==> config.mk <==
export PLATFORM = ihp-sg13g2
export DESIGN_NAME = operand_sequencer_flat
export DESIGN_NICKNAME = d
export VERILOG_FILES = /design/src/rtl/operand_sequencer_if.sv /design/src/rtl/operand_sequencer.sv /design/src/flat_wrapper.sv
export SDC_FILE = /design/constraint.sdc
export NUM_CORES = 1
export LEC_CHECK = 0
export ABC_AREA = 1
export BUFFER_PORTS_ARGS = -buffer_cell sg13g2_buf_2
export CORE_ASPECT_RATIO = 0.7
export CORE_MARGIN = 20
export CORE_UTILIZATION = 45
export DETAILED_ROUTE_END_ITERATION = 6
export HOLD_SLACK_MARGIN = 0.1
export PLACE_DENSITY = 0.8
export SLEW_MARGIN = 20
export SYNTH_ARGS = -nofsm -noshare
export SYNTH_HDL_FRONTEND = slang
export SYNTH_SLANG_ARGS = --single-unit
==> constraint.sdc <==
create_clock -name clk -period 3.4 [get_ports clk]
set_clock_uncertainty 0.15 [all_clocks]
set_input_delay 0.34 -clock clk [delete_from_list [all_inputs] [get_ports clk]]
set_output_delay 0.34 -clock clk [all_outputs]
set_load 0.05 [all_outputs]
==> src/rtl/operand_sequencer_if.sv <==
// Nibble-stream and adder-operand bundle for operand_sequencer.
// slave = the sequencer, master = its environment (upstream, adder, downstream).
interface operand_sequencer_if;
  logic        in_valid;
  logic        in_ready;
  logic [3:0]  in_nib;
  logic [15:0] op_a;
  logic [15:0] op_b;
  logic [15:0] sum;
  logic        out_valid;
  logic        out_ready;
  logic [3:0]  out_nib;
  logic        out_last;
  logic        ovf;

  modport slave (
    input  in_valid, in_nib, sum, out_ready,
    output in_ready, op_a, op_b, out_valid, out_nib, out_last, ovf
  );

  modport master (
    output in_valid, in_nib, sum, out_ready,
    input  in_ready, op_a, op_b, out_valid, out_nib, out_last, ovf
  );
endinterface

==> src/rtl/operand_sequencer.sv <==
// Nibble-serial operand loader / result streamer around a 16-bit combinational adder.
// Optional carry-out reporting is enabled by defining OPSEQ_OVF_EN.
module operand_sequencer #(
  parameter int unsigned ADD_WAIT = 1
) (
  input  logic                 clk,
  input  logic                 nrst,
  operand_sequencer_if.slave   bus
);
  typedef enum logic [1:0] {LOAD_A, LOAD_B, ADD, SEND} state_t;

  state_t      state_q, state_d;
  logic [1:0]  idx_q, idx_d;
  logic [3:0]  wcnt_q, wcnt_d;
  logic [15:0] op_a_q, op_a_d;
  logic [15:0] op_b_q, op_b_d;
  logic [15:0] res_q, res_d;
  logic        in_ready_q, in_ready_d;
`ifdef OPSEQ_OVF_EN
  logic        ovf_r_q, ovf_r_d;
`endif

  logic in_acc, out_acc;
  assign in_acc  = bus.in_valid & in_ready_q;
  assign out_acc = (state_q == SEND) & bus.out_ready;

  always_comb begin
    state_d = state_q;
    idx_d   = idx_q;
    wcnt_d  = wcnt_q;
    op_a_d  = op_a_q;
    op_b_d  = op_b_q;
    res_d   = res_q;
`ifdef OPSEQ_OVF_EN
    ovf_r_d = ovf_r_q;
`endif
    case (state_q)
      LOAD_A: if (in_acc) begin
        op_a_d[4*idx_q +: 4] = bus.in_nib;
        idx_d = idx_q + 2'd1;
        if (idx_q == 2'd3) state_d = LOAD_B;
      end
      LOAD_B: if (in_acc) begin
        op_b_d[4*idx_q +: 4] = bus.in_nib;
        idx_d = idx_q + 2'd1;
        if (idx_q == 2'd3) begin
          state_d = ADD;
          wcnt_d  = 4'd0;
        end
      end
      ADD: begin
        wcnt_d = wcnt_q + 4'd1;
        if (wcnt_q == 4'(ADD_WAIT - 1)) begin
          res_d   = bus.sum;
`ifdef OPSEQ_OVF_EN
          // a wrapped unsigned sum is smaller than either addend
          ovf_r_d = (bus.sum < op_a_q);
`endif
          state_d = SEND;
          idx_d   = 2'd0;
        end
      end
      SEND: if (out_acc) begin
        idx_d = idx_q + 2'd1;
        if (idx_q == 2'd3) state_d = LOAD_A;
      end
      default: state_d = LOAD_A;
    endcase
    // registered so it stays low for the first cycle out of reset
    in_ready_d = (state_d == LOAD_A) || (state_d == LOAD_B);
  end

  always_ff @(posedge clk or negedge nrst) begin
    if (!nrst) begin
      state_q    <= LOAD_A;
      idx_q      <= 2'd0;
      wcnt_q     <= 4'd0;
      op_a_q     <= 16'h0;
      op_b_q     <= 16'h0;
      res_q      <= 16'h0;
      in_ready_q <= 1'b0;
`ifdef OPSEQ_OVF_EN
      ovf_r_q    <= 1'b0;
`endif
    end else begin
      state_q    <= state_d;
      idx_q      <= idx_d;
      wcnt_q     <= wcnt_d;
      op_a_q     <= op_a_d;
      op_b_q     <= op_b_d;
      res_q      <= res_d;
      in_ready_q <= in_ready_d;
`ifdef OPSEQ_OVF_EN
      ovf_r_q    <= ovf_r_d;
`endif
    end
  end

  assign bus.in_ready  = in_ready_q;
  assign bus.op_a      = op_a_q;
  assign bus.op_b      = op_b_q;
  assign bus.out_valid = (state_q == SEND);
  assign bus.out_nib   = (state_q == SEND) ? res_q[4*idx_q +: 4] : 4'h0;
  assign bus.out_last  = (state_q == SEND) && (idx_q == 2'd3);
`ifdef OPSEQ_OVF_EN
  assign bus.ovf       = (state_q == SEND) & ovf_r_q;
`else
  assign bus.ovf       = 1'b0;
`endif
endmodule

==> src/flat_wrapper.sv <==
// flat-port wrapper written by rule: the top's interface ports become plain ports
module operand_sequencer_flat 
#(
  parameter int unsigned ADD_WAIT = 1
)
  (clk, nrst, bus_in_valid, bus_in_nib, bus_sum, bus_out_ready, bus_in_ready, bus_op_a, bus_op_b, bus_out_valid, bus_out_nib, bus_out_last, bus_ovf);
  operand_sequencer_if bus_i ();
  input  logic clk;
  input  logic nrst;
  input wire logic [$bits(bus_i.in_valid)-1:0] bus_in_valid;
  input wire logic [$bits(bus_i.in_nib)-1:0] bus_in_nib;
  input wire logic [$bits(bus_i.sum)-1:0] bus_sum;
  input wire logic [$bits(bus_i.out_ready)-1:0] bus_out_ready;
  output wire logic [$bits(bus_i.in_ready)-1:0] bus_in_ready;
  output wire logic [$bits(bus_i.op_a)-1:0] bus_op_a;
  output wire logic [$bits(bus_i.op_b)-1:0] bus_op_b;
  output wire logic [$bits(bus_i.out_valid)-1:0] bus_out_valid;
  output wire logic [$bits(bus_i.out_nib)-1:0] bus_out_nib;
  output wire logic [$bits(bus_i.out_last)-1:0] bus_out_last;
  output wire logic [$bits(bus_i.ovf)-1:0] bus_ovf;
  assign bus_i.in_valid = bus_in_valid;
  assign bus_i.in_nib = bus_in_nib;
  assign bus_i.sum = bus_sum;
  assign bus_i.out_ready = bus_out_ready;
  assign bus_in_ready = bus_i.in_ready;
  assign bus_op_a = bus_i.op_a;
  assign bus_op_b = bus_i.op_b;
  assign bus_out_valid = bus_i.out_valid;
  assign bus_out_nib = bus_i.out_nib;
  assign bus_out_last = bus_i.out_last;
  assign bus_ovf = bus_i.ovf;
  operand_sequencer #(.ADD_WAIT(ADD_WAIT)) u_core (.clk(clk), .nrst(nrst), .bus(bus_i));
endmodule
## Word level (Yosys, flattened, before mapping)

Index checks and enable logic that the tools add are counted.

- Bits in registers: 57
- Input bits: 24
- Output and inout port bits: 40

- Add/sub/neg operators: 3
- Eq/ne operators: 10
- Shifts and indexed selects: 3
- Multiplexer cells: 18
- Bitwise logic cells: 2
- Reductions and logical operators: 12

Operators by type and width:

| operator | number |
|---|---|
| negation 4 -> 34 bit | 1 |
| variable shift 4 x 34 -> 16 bit (first input constant) | 1 |
| indexed part select 4 x 34 -> 16 bit | 1 |
| bitwise mux 16 bit | 2 |
| 2-to-1 mux 2 bit | 10 |
| indexed part select 16 x 5 -> 4 bit | 1 |
| 2-to-1 mux 4 bit | 3 |
| inequality test 2 x 1 -> 1 bit (second input constant) | 5 |
| one-hot mux 2 bit (4 select lines) | 1 |
| one-hot mux 4 bit (2 select lines) | 1 |
| == test 2 bit (second input constant) | 3 |
| one-hot mux 2 bit (3 select lines) | 1 |
| AND reduction 2 bit | 3 |
| AND reduction 3 bit | 2 |
| adder 4 x 1 -> 4 bit (second input constant) | 1 |
| == test 2 x 1 -> 1 bit (second input constant) | 2 |
| zero test 2 bit | 2 |
| zero test 4 bit | 1 |
| adder 2 x 1 -> 2 bit (second input constant) | 1 |
| bitwise AND 1 bit | 2 |
| nonzero test 2 bit | 1 |
| OR reduction 2 bit | 1 |
| logical AND 1 bit | 1 |
| logical OR 1 bit | 1 |

## Logic depth before layout (Yosys ltp)

Gate-level depths: netlist of run 1.

- Depth after elaboration: 6
- Depth in mapped cells: 7
- Mapped depth without buffers: 7

## Least setup slack after synthesis of run 1

No wires, ideal clock.

- Kind: register to output
- From: reg u_core.idx_q[0]
- To: out bus_out_nib[0]
- Data arrival time: 846 ps
- Required time: 2,910 ps
- Slack: 2,064 ps
- Cell stages (with the launch flop): 6
- Buffers on the path: 0
- Cell sequence: dfrbpq_1 > nor2_1 > nand2_1 > o21ai_1 > nor2_1 > nor2_1

- Cells in the longest elaborated chain, start to end: 2

RTL lines:

| what | RTL line | source |
|---|---|---|
| start: declaration | operand_sequencer.sv:13 | `logic [1:0] idx_q, idx_d;` |
| start signal: assignment | operand_sequencer.sv:87 | `idx_q <= idx_d;` |
| indexed part select 16 x 5 -> 4 bit | operand_sequencer.sv:103 | `assign bus.out_nib = (state_q == SEND) ? res_q[4*idx_q +: 4] : 4'h0;` |
| 2-to-1 mux 4 bit | operand_sequencer.sv:103 |  |
| end: declaration | flat_wrapper.sv:18 | `output wire logic [$bits(bus_i.out_nib)-1:0] bus_out_nib;` |

Every way passes these cells.

## Final worst setup path of run 1

- From: reg u_core.idx_q[0]
- To: out bus_out_nib[3]

The elaborated chain is that of the path after synthesis.

==> results of run 1 <==
[final cells by class]
type | count | area share, %
sequential | 57 | 45.51
timing repair buffer | 104 | 17.09
clock buffer | 17 | 6.387
inverter | 30 | 2.868
tie | 1 | 0.1183
multi-input combinational | 208 | 27.41
clock inverter | 7 | 0.6209
[critical path, delay by kind of cell (launching register included)]
kind	cells	cell delay, ns
buffers and inverters	2	0.39
AND/OR/NAND/NOR	4	0.46
AO/OA/AOI/OAI	1	0.06
flip-flops	1	0.22
[cell families after synthesis]
kind of cell,after synthesis,synth area share (%)
other,1,0.1511
xor gates and xnor gates,1,0.3021
buffers and inverters,40,6.722
AOI/OAI and AO/OA,29,5.476
DFF,57,58.12
and+or+nand+nor,178,29.23
[timing repair]
action                                 4_1_cts  5_1_grt
endpoints found under the hold margin       24        0
gates resized for setup                      0        0
hold buffers                                20        0
[cells in the mapped netlist]
cell        n
buf_8       4
nand2b_1    1
nor2_1     22
nand3b_1    1
nand2_1   107
buf_2       5
nand3_1    37
nor3_2      1
o21ai_1    25
nand2_2     5
nor2_2      2
nor2b_1     2
inv_2       1
inv_1      27
inv_4       2
dfrbpq_1   57
buf_1       1
tielo       1
xnor2_1     1
a21oi_1     4
[where the power goes]
part / switching, mW / internal, mW / total [mW]
clock: 0.197 / 0.360 / 0.558
combinational: 0.408 / 0.192 / 0.600
sequential: 0.0678 / 1.15 / 1.22
total: 0.673 / 1.71 / 2.38
[stage by stage]
step                total power [mW]  instance area (um^2)  hold WS (ns)  instances
CTS                            2.386                  6136        0.1155        424
global route                   2.489                  6136        0.1317        424
floorplan                      1.648                  4805        0.1261        306
detailed placement             1.812                  5380        0.1273        380
finish                         2.378                  6136        0.1216        424
global placement               1.793                  5380        0.1237        380
[routing by layer]
layer | share of wire [%] | GRT usage, %
Metal2 | 52 | 16.20
Metal3 | 47 | 11.26
Metal4 | 1.0 | 0
Metal5 | 0 | 0
[worst max path at each step]
stage | startpoint | to | cells after the start
global placement | u_core.idx_q[0]$_DFFE_PN0P_ | bus_out_nib[1] | 7
detailed placement | bus_in_valid | u_core.bus.op_a[11]$_DFFE_PN0P_ | 8
finish | u_core.idx_q[0]$_DFFE_PN0P_ | bus_out_nib[3] | 7
CTS | u_core.idx_q[0]$_DFFE_PN0P_ | bus_out_nib[2] | 7
floorplan | u_core.idx_q[0]$_DFFE_PN0P_ | bus_out_nib[0] | 5
global route | u_core.idx_q[0]$_DFFE_PN0P_ | bus_out_nib[2] | 7
[sequential cells by signal (all words and copies together) (netlist names)]
signal	flops
u_core.bus.in_ready	1
u_core.bus.op_a	16
u_core.bus.op_b	16
u_core.idx_q	2
u_core.res_q	16
u_core.state_q	2
u_core.wcnt_q	4
==> results.md, run 1 <==
- Status: finished with violations
- Failing checks: fanout limit
- H-tree depth: 4
- Most frequent CP cell: nor2_1
- Unrepaired setup endpoints after global routing: false
- CP Capture Type: output port
- Post-DP HPWL: 7211 um
- CTS tree: built
- Number of clock sinks: 57
- Vias in the first global route: ~2400
- Period utilization: a little under three fifths
- # Taps: 0
- Tmin final: just under 2 ns
- Seq cells post-synth: 57
- Top cells by area, synth: dfrbpq_1 58%, nand2_1 16%, nand3_1 7.0%
- CP max stage delay: about 0.26 ns
- Worst rel slew slack: between 80 and 90%
- Average wire per standard cell: 22.83 um
- Hold Path Depth: 4
- Gr ovfl total: 0
- IO buf count: between 60 and 70
- Via count: approximately 2300
- Worst slew pin tran: about 0.29 ns
- Clock buffer depth: 2
- Final count of negative-setup-slack endpoints: 0
- Hold Crit Class: in -> reg
- Core footprint: 10220 um^2
- DRT Metal2 WL: ~5000 um
- Synthesized area: 4805 um^2
- Highest clock rate: approximately 500 MHz
- Synth Net Count: 330
- Skew-Pair Late Insertion Delay: between 0.3 and 0.4 ns
- Slew Limit Fails: 0
- R2r setup slk: approximately 1.9 ns
- Final Hold Vio Count: 0
- DR iter-0 viols: roughly 110
- DRC viols: 0
- Top Ports: 64
- Leakage power: approximately 300 nW
- Tot GR Track Use: between 6 and 7%
- Chip height: 126.5 um
- Chip width: around 160 um
- Critical path, cell by cell: nor2_1 > buf_1 > nand2_1 > o21ai_1 > nor2_1 > nor2_1 > buf_2
- Setup TNS: 0 ns
- Worst-path fanout max: 8
- First-pass GRT wire length: around 15000 um
- Required time of the critical path: 2.91 ns
- Top cell type by total area after synthesis: dfrbpq_1
- Rows: 22
- Root Buffer: buf_4
- R2R depth: 8
- Final ANT Viol Nets: 0
- Reg clk slew, reported paths: about 0.03 ns
- Post-CTS setup buffer count: 0
- Final Util: roughly 60%
- Setup ws final: around 1.5 ns
- Seq/Total Area, Yosys: 58.12%
- RR Endpoint: u_core.bus.op_a[8]$_DFFE_PN0P_
- Worst EP arrival: around 1.5 ns
- Fillers: 540
- Vias per inst: 5.351
- Slowest library cell on the worst path: nor2_1
- Sequential cell area: 2792 um^2
- Most frequent cells in the layout: 107 x nand2_1, 62 x buf_2, 57 x dfrbpq_1
- Full die area: a little over 20000 um^2
- Initial antenna violation count: 0
- Hold path startpoint: bus_out_ready
- Synth unique cells: 20
- Startpoint types: register
- PD cells: 387.6 nW/um^2
- Largest net degree at the start of global routing: 17
- VDD IR-drop max: roughly 5.7 mV
- Antenna diodes: 0
- Worst r2r src: u_core.state_q[1]$_DFF_PN0_
- Avg Cell Area, Syn: ~16 um^2
- Syn Inst Count: between 300 and 400
- Pins over their fanout limit: 1
- Share of the synthesized area in the top cell type: between 50% and 60%
- CP Class: reg -> out
- Routability cong.: between 0.5 and 0.6
- Max-cap check violation count: 0
- Layout Nets: roughly 440
- P&R area growth vs syn: 27.72%
- Share of cells above drive strength 1: between 20% and 30%
- Routed wl Metal4: between 90 and 100 um
- Metal3 WL post-DR: 4507 um
- Area of the multi-input gates: between 1500 and 2000 um^2
- Yosys warns: 1
- DRT Pass-1 Iters: 4
- Worst Hold Endpoint: u_core.bus.in_ready$_DFF_PN0_
- Initial Util: between 40% and 50%
- WL final: 9682 um
- Setup WS pre-CTS: around 1.8 ns
- Cts bufs inserted: 17
- Most common cell after layout, fill and taps aside: nand2_1
Power figures use the tool's default switching activity.
==> run 2, diff against run 1 <==
==> constraint.sdc (replaced) <==
create_clock -name clk -period 2 [get_ports clk]
set_clock_uncertainty 0.15 [all_clocks]
set_input_delay 0.2 -clock clk [delete_from_list [all_inputs] [get_ports clk]]
set_output_delay 0.2 -clock clk [all_outputs]
set_load 0.05 [all_outputs]
==> results.md, run 2 (synthesis gave the netlist of run 1 again) <==
- Status: finished with violations
- Failing checks: fanout limit
- Antenna diodes: 0 (unchanged)
- Most common cell after layout, fill and taps aside: nand2_1
- Post-DP HPWL: 7148 um (-0.87%)
- Reg clk slew, reported paths: 0.03 ns (about the same)
- H-tree depth: 4 (unchanged)
- Full die area: 20670 um^2 (unchanged)
- DP Area: 5401 um^2 (+0.40%)
- Finished Layout Cells: 430 (+1.4%)
- DRC viols: 0 (unchanged)
- Most frequent cells in the layout: 107 x nand2_1, 62 x buf_2, 57 x dfrbpq_1
- Initial antenna violation count: 0 (unchanged)
- Final ANT Viol Nets: 0 (unchanged)
- Worst Hold Endpoint: u_core.bus.op_a[7]$_DFFE_PN0P_
- Hold Path Depth: 2 (-2)
- IO buf count: 62 (unchanged)
- Final count of negative-setup-slack endpoints: 0 (unchanged)
- Setup TNS: 0 ns (unchanged)
- Skew-Pair Late Insertion Delay: 0.33 ns (about the same)
- DR iter-0 viols: 117 (+8.3%)
- Core footprint: 10220 um^2 (unchanged)
- Chip width: 163.5 um (unchanged)
- Root Buffer: buf_4
- Worst r2r src: u_core.state_q[1]$_DFF_PN0_
- Slowest library cell on the worst path: dfrbpq_1
- Max-cap check violation count: 0 (unchanged)
- DRT Metal2 WL: 4975 um (-2.0%)
- Startpoint types: register
- CTS tree: built
- Chip height: 126.5 um (unchanged)
- First-pass GRT wire length: 15620 um (+2.5%)
- Routability cong.: 0.5269 (+1.8%)
- Vias per inst: 5.374 (+0.43%)
- CP Capture Type: output port
- Most frequent CP cell: nor2_1
- Hold_buf cts: 23 (+15%)
- Clock buffer depth: 2 (unchanged)
- Rows: 22 (unchanged)
- Worst slew pin tran: 0.2627 ns (-0.02853 ns)
- Average wire per standard cell: 23.10 um (+1.2%)
- Initial Util: 47.02% (unchanged)
- Layout Nets: 449 (+1.4%)
- Routed wl Metal4: 262 um (+170%)
- Period utilization: 89.82%
- Gr ovfl total: 0 (unchanged)
- CP max stage delay: 0.22 ns (-0.04 ns)
- Pins over their fanout limit: 1 (unchanged)
- Vias in the first global route: 2456 (+2.8%)
- Placed Cells: 383 (+0.79%)
- Cts bufs inserted: 17 (unchanged)
- Largest net degree at the start of global routing: 17 (unchanged)
- Via count: 2311 (+1.9%)
- Unrepaired setup endpoints after global routing: false
- Fin area: 6207 um^2 (+1.2%)
- DRT Pass-1 Iters: 4 (unchanged)
- Worst EP arrival: 1.45 ns (about the same)
- RR Endpoint: u_core.bus.op_a[11]$_DFFE_PN0P_
- Cts repair resizes: 0 (unchanged)
- WL final: 9934 um (+2.6%)
- Metal3 WL post-DR: 4695 um (+4.2%)
- CP Class: reg -> out
- P&R area growth vs syn: 29.19%
- Highest clock rate: roughly 560 MHz
- R2R depth: 8 (unchanged)
- Hold Crit Class: reg -> reg
- Number of clock sinks: 57 (unchanged)
- Top Layer Used: Metal4
- Final Hold Vio Count: 0 (unchanged)
- Critical path, cell by cell: inv_1 > nor2_1 > buf_1 > nand2_1 > o21ai_1 > nor2_1 > nor2_1 > buf_2
- VDD IR-drop max: 11.87 mV (+110%)
- Slew Limit Fails: 0 (unchanged)
- Fillers: 528 (-2.2%)
- # Taps: 0 (unchanged)
- Top Ports: 64 (unchanged)
- PnR Total Power: 4.063 mW (+71%)
- R2r setup slk: 0.55 ns (-1.34 ns)
- Post-CTS setup buffer count: 0 (unchanged)
- Tmin final: approximately 1.8 ns
- Share of cells above drive strength 1: 20.93% (-0.30 points)
- Required time of the critical path: 1.65 ns (-1.26 ns)
- Worst rel slew slack: 89.52% (+1.1 points)
- Worst-path fanout max: 7 (-1)
- Hold path startpoint: u_core.bus.op_a[7]$_DFFE_PN0P_
- Leakage power: 293.4 nW (-0.82%)
- Tot GR Track Use: 6.898% (+0.17 points)
- PD cells: 654.7 nW/um^2 (+69%)
==> run 2: cell types whose count changed in the layout (fill, tap and decap cells not counted) <==
cell	previous run	this run
buf_1	22	25
dlygate4sd3_1	20	23
==> run 2: final cells by class <==
type / count / area (um^2) / share of cell area [%]
multi-input combinational: 208 / 1682 / 27.10
timing repair buffer: 110 / 1119 / 18.04
inverter: 30 / 176.0 / 2.835
clock buffer: 17 / 391.9 / 6.314
sequential: 57 / 2792 / 44.99
clock inverter: 7 / 38.10 / 0.6139
tie: 1 / 7.258 / 0.1169
==> run 2: critical path: cells and delay by family, from the launching register on <==
family | cells | cell delay [ns]
AOI/OAI and AO/OA | 1 | 0.04
and+or+nand+nor | 4 | 0.43
buffers and inverters | 3 | 0.42
DFF | 1 | 0.22
==> run 2: per-stage QoR <==
step,hold slack [ns],util [%],setup WS [ns]
floorplan,0.1261,-,0.8039
global placement,0.1254,52.86,0.6189
detailed placement,0.1290,52.86,0.5731
finish,0.1361,60.74,0.2037
global route,0.1498,60.74,0.07500
CTS,0.1393,60.74,0.2248
==> run 2: metal layers <==
layer | vias up | global-route usage (%)
Metal4 | 0 | 0
Metal1 | 1253 | -
Metal2 | 1017 | 16.31
Metal3 | 41 | 11.79
Metal5 | - | 0
==> run 2: where the power goes <==
| part | internal (mW) | switching, mW | total, mW |
|---|---|---|---|
| Combinational | 0.335 | 0.692 | 1.03 |
| Clock | 0.612 | 0.344 | 0.957 |
| Sequential | 1.96 | 0.120 | 2.08 |
| Total | 2.91 | 1.16 | 4.06 |
==> run 2: worst max path at each step <==
stage	slack (ns)	cells past startpoint	start	end
5_1_grt	0.08	8	u_core.idx_q[1]$_DFFE_PN0P_	bus_out_nib[0]
4_1_cts	0.22	8	u_core.idx_q[1]$_DFFE_PN0P_	bus_out_nib[3]
2_1_floorplan	0.80	5	u_core.idx_q[0]$_DFFE_PN0P_	bus_out_nib[0]
6_report	0.20	8	u_core.idx_q[1]$_DFFE_PN0P_	bus_out_nib[0]
3_3_place_gp	0.62	8	u_core.state_q[1]$_DFF_PN0_	u_core.bus.op_a[10]$_DFFE_PN0P_
3_5_place_dp	0.57	8	u_core.state_q[1]$_DFF_PN0_	u_core.bus.op_a[11]$_DFFE_PN0P_
